--- src/rtl/tiny_cpu_pkg.sv ---
// Shared Tiny-CPU definitions: sequencer states, the HALT opcode and the
// opcode values understood by the instruction decoder.
package tiny_cpu_pkg;

    localparam logic [3:0] HALT_OPCODE = 4'hF;

    // Decoder opcodes 0..12; 13 and 14 are unassigned, 15 is HALT.
    localparam logic [3:0] OPC_NOP   = 4'h0;
    localparam logic [3:0] OPC_LDA   = 4'h1;
    localparam logic [3:0] OPC_LDB   = 4'h2;
    localparam logic [3:0] OPC_ADD   = 4'h3;
    localparam logic [3:0] OPC_SUB   = 4'h4;
    localparam logic [3:0] OPC_AND   = 4'h5;
    localparam logic [3:0] OPC_OR    = 4'h6;
    localparam logic [3:0] OPC_XOR   = 4'h7;
    localparam logic [3:0] OPC_NOT   = 4'h8;
    localparam logic [3:0] OPC_SHL   = 4'h9;
    localparam logic [3:0] OPC_SHR   = 4'hA;
    localparam logic [3:0] OPC_OUT   = 4'hB;
    localparam logic [3:0] OPC_JMP   = 4'hC;

    typedef enum logic [2:0] {
        IDLE      = 3'd0,
        FETCH     = 3'd1,
        EXEC      = 3'd2,
        WAIT_STEP = 3'd3,
        HALTED    = 3'd4
    } seq_state_e;

endpackage

--- src/rtl/program_store.sv ---
// Program memory for the sequencer: register array with synchronous write,
// combinational read, and every word reset to the HALT opcode.
module program_store
    import tiny_cpu_pkg::*;
#(
    parameter int                ADDR_W     = 4,
    parameter int                DATA_W     = 4,
    parameter logic [DATA_W-1:0] RESET_WORD = DATA_W'(HALT_OPCODE)
) (
    input  logic              clk,
    input  logic              reset,
    input  logic              we,
    input  logic [ADDR_W-1:0] waddr,
    input  logic [DATA_W-1:0] wdata,
    input  logic [ADDR_W-1:0] raddr,
    output logic [DATA_W-1:0] rdata
);

    localparam int DEPTH = 2 ** ADDR_W;

    logic [DATA_W-1:0] mem_q [DEPTH];
    logic [DATA_W-1:0] mem_d [DEPTH];

    // Next contents: one word replaced when a write is accepted.
    always_comb begin
        mem_d = mem_q;
        if (we) begin
            mem_d[waddr] = wdata;
        end else begin
            mem_d = mem_q;
        end
    end

    // Storage array, cleared to RESET_WORD so an unloaded program halts at once.
    always_ff @(posedge clk) begin
        if (reset) begin
            for (int i = 0; i < DEPTH; i++) begin
                mem_q[i] <= RESET_WORD;
            end
        end else begin
            mem_q <= mem_d;
        end
    end

    assign rdata = mem_q[raddr];

endmodule

--- src/rtl/instruction_sequencer.sv ---
// Fetch stage for the Tiny-CPU: walks the program store, presents one opcode at
// a time to the decoder, with free-run, single-step, stop and HALT handling.
module instruction_sequencer #(
    parameter int                ADDR_W      = 4,
    parameter int                DATA_W      = 4,
    parameter int                HOLD_CYCLES = 1,
    parameter logic [DATA_W-1:0] HALT_OPCODE = DATA_W'(tiny_cpu_pkg::HALT_OPCODE)
) (
    input  logic              clk,
    input  logic              reset,
    input  logic              start,
    input  logic              stop,
    input  logic              step_mode,
    input  logic              step,
    input  logic              prog_we,
    input  logic [ADDR_W-1:0] prog_addr,
    input  logic [DATA_W-1:0] prog_data,
    output logic [DATA_W-1:0] instruction,
    output logic              instr_valid,
    output logic [ADDR_W-1:0] pc,
    output logic              busy,
    output logic              halted
);

    import tiny_cpu_pkg::*;

    localparam int               HOLD_W    = $clog2(HOLD_CYCLES) + 1;
    localparam logic [HOLD_W-1:0] HOLD_LAST = HOLD_W'(HOLD_CYCLES - 1);

    seq_state_e        state_q, state_d;
    logic [ADDR_W-1:0] pc_q, pc_d;
    logic [DATA_W-1:0] instruction_q, instruction_d;
    logic              instr_valid_q, instr_valid_d;
    logic [HOLD_W-1:0] hold_q, hold_d;
    logic              busy_q, busy_d;
    logic              halted_q, halted_d;

    logic              store_we_s;
    logic              stop_take_s;
    logic [DATA_W-1:0] store_rdata_s;

    // The store is writable only while no program is being sequenced.
    assign store_we_s  = prog_we && ((state_q == IDLE) || (state_q == HALTED));
    assign stop_take_s = stop && (state_q != IDLE);

    program_store #(
        .ADDR_W     (ADDR_W),
        .DATA_W     (DATA_W),
        .RESET_WORD (HALT_OPCODE)
    ) u_store (
        .clk   (clk),
        .reset (reset),
        .we    (store_we_s),
        .waddr (prog_addr),
        .wdata (prog_data),
        .raddr (pc_q),
        .rdata (store_rdata_s)
    );

    // Next-state, pc, hold counter and opcode; stop overrides every state.
    always_comb begin
        state_d       = state_q;
        pc_d          = pc_q;
        instruction_d = instruction_q;
        hold_d        = hold_q;
        instr_valid_d = 1'b0;
        if (stop_take_s) begin
            state_d = IDLE;
        end else begin
            case (state_q)
                IDLE: begin
                    if (start && !stop) begin
                        pc_d    = {ADDR_W{1'b0}};
                        state_d = FETCH;
                    end else begin
                        state_d = IDLE;
                    end
                end
                FETCH: begin
                    if (store_rdata_s == HALT_OPCODE) begin
                        state_d = HALTED;
                    end else begin
                        instruction_d = store_rdata_s;
                        hold_d        = {HOLD_W{1'b0}};
                        state_d       = EXEC;
                    end
                end
                EXEC: begin
                    // instr_valid is registered, so it trails the EXEC cycles by one.
                    instr_valid_d = 1'b1;
                    if (hold_q == HOLD_LAST) begin
                        pc_d    = pc_q + ADDR_W'(1);
                        state_d = step_mode ? WAIT_STEP : FETCH;
                    end else begin
                        hold_d  = hold_q + HOLD_W'(1);
                    end
                end
                WAIT_STEP: begin
                    if (step) begin
                        state_d = FETCH;
                    end else begin
                        state_d = WAIT_STEP;
                    end
                end
                HALTED: begin
                    if (start) begin
                        pc_d    = {ADDR_W{1'b0}};
                        state_d = FETCH;
                    end else begin
                        state_d = HALTED;
                    end
                end
                default: begin
                    state_d = IDLE;
                end
            endcase
        end
        busy_d   = (state_d == FETCH) || (state_d == EXEC) || (state_d == WAIT_STEP);
        halted_d = (state_d == HALTED);
    end

    // State, pc, opcode and status registers.
    always_ff @(posedge clk) begin
        if (reset) begin
            state_q       <= IDLE;
            pc_q          <= {ADDR_W{1'b0}};
            instruction_q <= {DATA_W{1'b0}};
            instr_valid_q <= 1'b0;
            hold_q        <= {HOLD_W{1'b0}};
            busy_q        <= 1'b0;
            halted_q      <= 1'b0;
        end else begin
            state_q       <= state_d;
            pc_q          <= pc_d;
            instruction_q <= instruction_d;
            instr_valid_q <= instr_valid_d;
            hold_q        <= hold_d;
            busy_q        <= busy_d;
            halted_q      <= halted_d;
        end
    end

    assign instruction = instruction_q;
    assign instr_valid = instr_valid_q;
    assign pc          = pc_q;
    assign busy        = busy_q;
    assign halted      = halted_q;

endmodule
--- config.mk ---
export PLATFORM = ihp-sg13g2
export DESIGN_NAME = instruction_sequencer
export DESIGN_NICKNAME = d
export VERILOG_FILES = /design/src/rtl/tiny_cpu_pkg.sv /design/src/rtl/program_store.sv /design/src/rtl/instruction_sequencer.sv
export SDC_FILE = /design/constraint.sdc
export NUM_CORES = 1
export LEC_CHECK = 0
export BUFFER_PORTS_ARGS = -buffer_cell sg13g2_buf_2
export CORE_UTILIZATION = 54
export CTS_CLUSTER_DIAMETER = 120
export DETAILED_ROUTE_END_ITERATION = 10
export GPL_TIMING_DRIVEN = 0
export PLACE_DENSITY = 0.79
export SKIP_LAST_GASP = 1
export SLEW_MARGIN = 20
export SYNTH_ARGS = -nofsm -noshare
export SYNTH_HDL_FRONTEND = slang
export SYNTH_SLANG_ARGS = --single-unit
--- constraint.sdc ---
create_clock -name clk -period 1.35 [get_ports clk]
set_clock_uncertainty 0.1 [all_clocks]
set_input_delay 0.27 -clock clk [delete_from_list [all_inputs] [get_ports clk]]
set_output_delay 0.27 -clock clk [all_outputs]
set_load 0.03 [all_outputs]
==> impl_metrics.yaml, run 1 <==
final_layout:
  utilization_pct: 70.2
  nFillCells: 611
  seq_area_sq_mm: 0.00378
  multi_input_comb_area_sq_mm: 0.00321
  synthToLayoutAreaGrowth_pct: 25.4
  nets: 597
  n_antenna_cell: 0
  layout-drive-gt1-share_pct: 13.8
global_routing:
  grt_start_max_net_pins: 17
  grt_usage_pct: 9.28
  grt_pass1_wl_microns: 24000
  grt.overflow.total: 0
  grt_pass1_vias: 3468
  antenna_found_initial: 0
worst_setup_path:
  critical_path.endpoint_type: "flip-flop"
  startpoint: "pc[0]"
  cp_max_fo: 8
  critical_path_required_ns: 1.45
  crit_end: "instruction[0]"
  reg2reg_from: "pc[0]"
  reg2reg_slack_ns: -0.08
  critPathKind: "reg -> reg"
  critPathArrivalTime_ns: 1.53
  rr_endpoint: "instruction[0]"
  crit_path_start_kind: "flip-flop"
  rr_worst_depth: 7
placed_design:
  hpwlAfterDp_microns: 11800
  portBuffers: 18
  routabilityCongestion: 0.464
  dp_slack_ns: -0.651
logic_synthesis:
  synth_cells: 415
  synthTopCellsByArea: "dfrbpq_1 (51%), mux4_1 (8.2%), o21ai_1 (7.1%), nand3_1 (4.5%), nand2_1 (4.1%)"
  syn-cell-area_sq_mm: 0.00744
  synth_cell_types: 32
  synth-seq-area-share_pct: 50.7
  synth_seq_cells: 77
  avgSynthCellArea_sq_um: 17.9
  yosysTopAreaCellShare_pct: 50.7
  synth.largest_area_cell: "dfrbpq_1"
  yosysWarnings: 1
  synth_ff_type: "dfrbpq_1"
timing:
  setup-violations-final: 7
  worst_pin_slew_ns: 0.362
  period_share_pct: 106
  fmax_mhz: 701
  relSlewSlack_pct: 85.6
  slew_violations: 0
  period_needed_ns: 1.43
  rsz0062_at_grt: "true"
  drv_fanout: 1
  hold_viol: 0
  setup_slack_ns: -0.0767
power_and_ir_drop:
  clockPowerShare_pct: 33.5
  pwr-share-seq_pct: 58.9
  combPwrFrac_pct: 7.7
  switching_share_pct: 17.6
  ir_drop_mv: 28.3
  p_leak_nw: 310
  p_per_area_mw_per_mm2: 526
  power_switching_mw: 0.866
  intPower_mw: 4.04
clock_network:
  clk_latency_ns: 0.33
  htreeDepth: 4
  cts_buffer_depth: 2
  hold_buffers: 0
  cts_tree: "built"
  clock_sinks: 77
  cts_buffers: 17
  clk_pin_slew_ns: 0.03
  cts-root-buf: "buf_4"
die:
  core_sq_mm: 0.0133
  tapCellCount: 0
  die_h_microns: 152
  num_io_pins: 26
  die_w_microns: 152
  start_util_pct: 56.0
  die-area_sq_mm: 0.0232
  fp-row-count: 30
routing:
  drtPass1Iterations: 4
  metal4_length_microns: 1210
  drt-initial-drc-count: 238
  top_layer: "Metal5"
  vias: 3651
  ant_nets: 0
  avgViaCountPerCell: 6.14
  post_drt_wl_per_cell_microns: 26.6
  drc: 0
  drt_wl_total_microns: 15800
  wl_metal3_microns: 6650
  detail_route.wirelength.metal2_microns: 7830
outcome:
  status: "finished, violations left"
  violations: "fanout limit, setup timing"
job:
  cap_violations: 0
min_path:
  hp-class: "in -> reg"
[worst min-delay path by stage]
stage / startpoint / to / slack [ns] / depth (start not counted)
detailed placement: instruction[1] / instruction[1] / 0.19 / 2
floorplan: u_store.mem_q[60] / u_store.mem_q[60] / 0.19 / 2
finish: stop / state_q[0] / 0.03 / 2
global placement: instruction[1] / instruction[1] / 0.18 / 2
CTS: stop / state_q[0] / 0.008 / 2
global route: stop / state_q[0] / 0.004 / 2
[critical path, cell delays in order, from the launching register on]
cell and delay (ns):
dfrbpq_2 0.22, buf_16 0.09, buf_16 0.08, mux4_1 0.26, a22oi_1 0.12, a22oi_1 0.14
a21o_1 0.17, a221oi_1 0.12
[power groups by stage]
stage	sequential (mW)	clock, mW	combinational [mW]
detailed placement	2.91	0	0.322
CTS	2.89	1.66	0.346
finish	2.89	1.64	0.377
floorplan	2.91	0	0.224
global placement	2.91	0	0.296
global route	2.89	1.76	0.407
[final cells by class]
type                       count  share of cell area, %
sequential                    77                   40.5
multi-input combinational    291                   34.4
timing repair buffer          73                   8.40
tie                           77                   5.99
clock buffer                  29                   5.13
buffer                        39                   5.02
inverter                       6                  0.350
clock inverter                 3                  0.175
[cells in the final DEF (no fill, tap or decap), types with 21 or more instances in the layout]
master / instances
nand3_1: 37
nor2b_1: 21
nand2_1: 41
o21ai_1: 58
buf_2: 27
nor2_1: 34
buf_8: 27
buf_1: 74
tiehi: 77
dfrbpq_1: 72
[cells by family after synthesis]
logic type                after synthesis  share of synthesized area (%)
and+or+nand+nor                       178                           20.5
xor gates and xnor gates                4                          0.780
DFF                                    77                           50.7
buffers and inverters                  46                           6.27
muxes                                  28                           11.1
AOI/OAI and AO/OA                      81                           10.5
other                                   1                         0.0975
[per-layer routing]
layer | vias up | GRT usage (%)
Metal4 | 15 | 0.275
Metal2 | 1643 | 23.5
Metal3 | 202 | 14.5
Metal5 | - | 0
Metal1 | 1791 | -
[per-stage QoR]
| step | instances | area (sq um) | hold slack, ns | power [mW] | setup TNS (ns) |
|---|---|---|---|---|---|
| 6_report | 595 | 9330 | 0.0305 | 4.91 | -0.379 |
| 3_3_place_gp | 509 | 8160 | 0.184 | 3.21 | -0.123 |
| 2_1_floorplan | 491 | 7990 | 0.186 | 3.14 | 0 |
| 4_1_cts | 577 | 9080 | 0.00793 | 4.90 | -0.292 |
| 5_1_grt | 595 | 9330 | 0.00355 | 5.06 | -1.13 |
| 3_5_place_dp | 533 | 8330 | 0.189 | 3.24 | -14.27 |
[cell usage after synthesis, types with 4 or more instances]
library cell,n
a21oi_1,6
nand3_1,37
o21ai_1,58
dfrbpq_1,77
a22oi_1,11
buf_4,6
buf_1,23
nand2b_1,4
nor2_1,36
nand4_1,4
nor2b_1,22
mux2_1,12
and2_1,7
nand2_1,42
buf_2,7
mux4_1,16
or2_1,13
inv_1,6
[what timing repair did]
action / CTS / global route
endpoints found under the setup margin: 30 / 59
gates resized for setup: 27 / 18
setup buffers: 14 / 19
pin swaps: 12 / 17
hold endpoints to repair: 0 / 0
cloned: 0 / 0
[registers in the layout (all words and copies together), names as in the netlist]
name,count
busy,1
instruction,4
state_q,3
u_store.mem_q,64
pc,4
instr_valid,1
Note: power is estimated with default switching activity, not from simulation.
==> run 2: changes to the inputs <==
--- a/config.mk
+++ b/config.mk
@@ -5,12 +5,13 @@
 export SDC_FILE = /design/constraint.sdc
 export NUM_CORES = 1
 export LEC_CHECK = 0
+export ABC_AREA = 1
 export BUFFER_PORTS_ARGS = -buffer_cell sg13g2_buf_2
-export CORE_UTILIZATION = 54
+export CORE_UTILIZATION = 55
 export CTS_CLUSTER_DIAMETER = 120
 export DETAILED_ROUTE_END_ITERATION = 10
 export GPL_TIMING_DRIVEN = 0
-export PLACE_DENSITY = 0.79
+export PLACE_DENSITY = 0.8
 export SKIP_LAST_GASP = 1
 export SLEW_MARGIN = 20
 export SYNTH_ARGS = -nofsm -noshare
==> impl_metrics.yaml, run 2 <==
placed_design:
  placed_cell_area_sq_mm: 0.00853
  hpwlAfterDp_microns: 12300
  dpl.cell_count: 653
  portBuffers: 20
  routabilityCongestion: 0.483
logic_synthesis:
  synth_cells: 534
  synth_common_cells: "inv_1 (81), a21oi_1 (80), dfrbpq_1 (77)"
  synth.most_common_cell: "inv_1"
  syn-cell-area_sq_mm: 0.00763
  synth-seq-area-share_pct: 49.5
  avgSynthCellArea_sq_um: 14.3
  synthTopCellsByArea: "dfrbpq_1 (49%), a21oi_1 (9.5%), o21ai_1 (8.6%), nand2_1 (6.2%), inv_1 (5.8%)"
  synth_ff_type: "dfrbpq_1"
  yosysWarnings: 1
  yosysTopAreaCellShare_pct: 49.5
  synth_seq_cells: 77
  synth.largest_area_cell: "dfrbpq_1"
  synth_cell_types: 27
routing:
  ant_nets: 0
  drc: 0
  post_drt_wl_per_cell_microns: 23.9
  drt-initial-drc-count: 339
  drt_wl_total_microns: 16800
  avgViaCountPerCell: 5.78
  drtPass1Iterations: 4
  vias: 4073
outcome:
  violations: "fanout limit, setup timing"
  status: "finished, violations left"
final_layout:
  design_area_sq_mm: 0.00956
  layout-drive-gt1-share_pct: 17.9
  n_antenna_cell: 0
  nets: 707
  synthToLayoutAreaGrowth_pct: 25.3
  layout_common_cells: "inv_1 (84), a21oi_1 (77), tiehi (77), o21ai_1 (72), dfrbpq_1 (72)"
  post_layout_nonfiller_instances: 705
  largest_reg_flops: 64
  top_register: "u_store.mem_q"
  mostFrequentLayoutCell: "inv_1"
global_routing:
  grt_pass1_vias: 3778
  grt_start_max_net_pins: 17
  grt.overflow.total: 0
  antenna_found_initial: 0
  grt_usage_pct: 9.83
  grt_pass1_wl_microns: 25500
worst_setup_path:
  cp_cell_sequence: "buf_16, buf_16, nand2_2, buf_8, buf_8, nor2_2, nor2_2, nand2_1, nand3_1, nand2_2, nand2_2, nor2_2, nor2b_2, nand2b_2, nand2_2"
  reg2reg_from: "pc[1]"
  crit_top_cell: "nand2_2"
  cpMaxStageDelayCell: "dfrbpq_2"
  cp_max_fo: 5
  critPathArrivalTime_ns: 1.64
  critPathKind: "reg -> reg"
  reg2reg_slack_ns: -0.18
  critical_path.endpoint_type: "flip-flop"
  rr_worst_depth: 15
  slowest_delay_ns: 0.25
  critical_path_required_ns: 1.47
  crit_path_start_kind: "flip-flop"
  rr_endpoint: "busy"
timing:
  period_needed_ns: 1.53
  rsz0062_at_grt: "true"
  drv_fanout: 1
  setup-violations-final: 7
  period_share_pct: 113
  slew_violations: 0
  relSlewSlack_pct: 90.0
  fmax_mhz: 655
  setup_slack_ns: -0.177
  worst_pin_slew_ns: 0.251
  hold_viol: 0
  tns_ns: -1.18
die:
  tapCellCount: 0
  core_sq_mm: 0.0133
  num_io_pins: 26
  die_h_microns: 153
  die-area_sq_mm: 0.0233
  fp-row-count: 30
  start_util_pct: 57.4
  die_w_microns: 153
clock_network:
  clk_latency_ns: 0.34
  htreeDepth: 4
  clock_sinks: 77
  cts_buffer_depth: 2
  clk_pin_slew_ns: 0.03
  cts-root-buf: "buf_4"
  cts_tree: "built"
  cts_buffers: 17
power_and_ir_drop:
  power_mw: 4.98
  p_leak_nw: 301
  p_per_area_mw_per_mm2: 521
  ir_drop_mv: 8.18
min_path:
  hold_end: "state_q[1]"
  whs_path_depth: 4
  hp-class: "in -> reg"
  min-delay-start: "step"
job:
  cap_violations: 0
[run 2: critical path, delay by kind of cell (launching register included)]
family	cells	cell delay (ns)
flip-flops	1	0.25
AND/OR/NAND/NOR	11	0.70
buffers and inverters	4	0.36
[run 2: kinds of logic (layout without fill, tap and decap cells)]
| logic type | Yosys count | in the layout | synth area share, % |
|---|---|---|---|
| AO/OA/AOI/OAI | 155 | 155 | 18.6 |
| XOR/XNOR | 1 | 1 | 0.190 |
| buffers and inverters | 127 | 222 | 12.7 |
| flip-flops | 77 | 77 | 49.5 |
| other | 1 | 77 | 0.0951 |
| AND/OR/NAND/NOR | 173 | 173 | 18.9 |
[run 2: stage by stage]
stage	hold WS (ns)	worst slack [ns]	util, %
after global placement	0.190	-0.0992	63.0
after CTS	0.0874	-0.150	70.2
final	0.106	-0.177	72.0
after floorplan	0.177	0.0720	-
after global routing	0.0927	-0.243	72.0
after detailed placement	0.192	-0.639	64.2
[run 2: final cells by class]
| class | count | area, sq um |
|---|---|---|
| tie cells | 77 | 559 |
| fillers | 616 | 3720 |
| repair buffers | 63 | 744 |
| inverters | 102 | 633 |
| clock buffers | 29 | 479 |
| plain buffers | 25 | 379 |
| multi-input cells | 329 | 2960 |
| clock inverters | 3 | 16.3 |
| flip-flops and latches | 77 | 3780 |
[run 2: worst max-delay path by stage]
stage	start	cells past startpoint	slack, ns	endpoint
after floorplan	pc[0]	12	0.07	state_q[1]
after global placement	pc[0]	12	-0.1	instruction[2]
after detailed placement	pc[0]	14	-0.64	instruction[1]
after CTS	pc[1]	14	-0.15	instruction[2]
after global routing	pc[1]	15	-0.24	instruction[0]
final	pc[1]	15	-0.18	busy
[run 2: timing repair]
action	CTS	global route
hold buffers	0	0
resized for setup	37	28
setup endpoints to repair	18	73
setup buffers	10	10
pin swaps	13	16
[run 2: per-layer routing]
metal / wire length (microns) / track usage, % / vias up
Metal1: - / - / 2030
Metal2: 8470 / 26.0 / 1796
Metal3: 6780 / 14.2 / 244
Metal4: 1570 / 0.665 / 3
Metal5: 23 / 0.0302 / -
[run 2: report_power, final]
part	internal, mW	switching [mW]	total [mW]
Sequential	2.89	0.0191	2.91
Combinational	0.170	0.259	0.429
Clock	0.999	0.637	1.64
Total	4.06	0.916	4.98
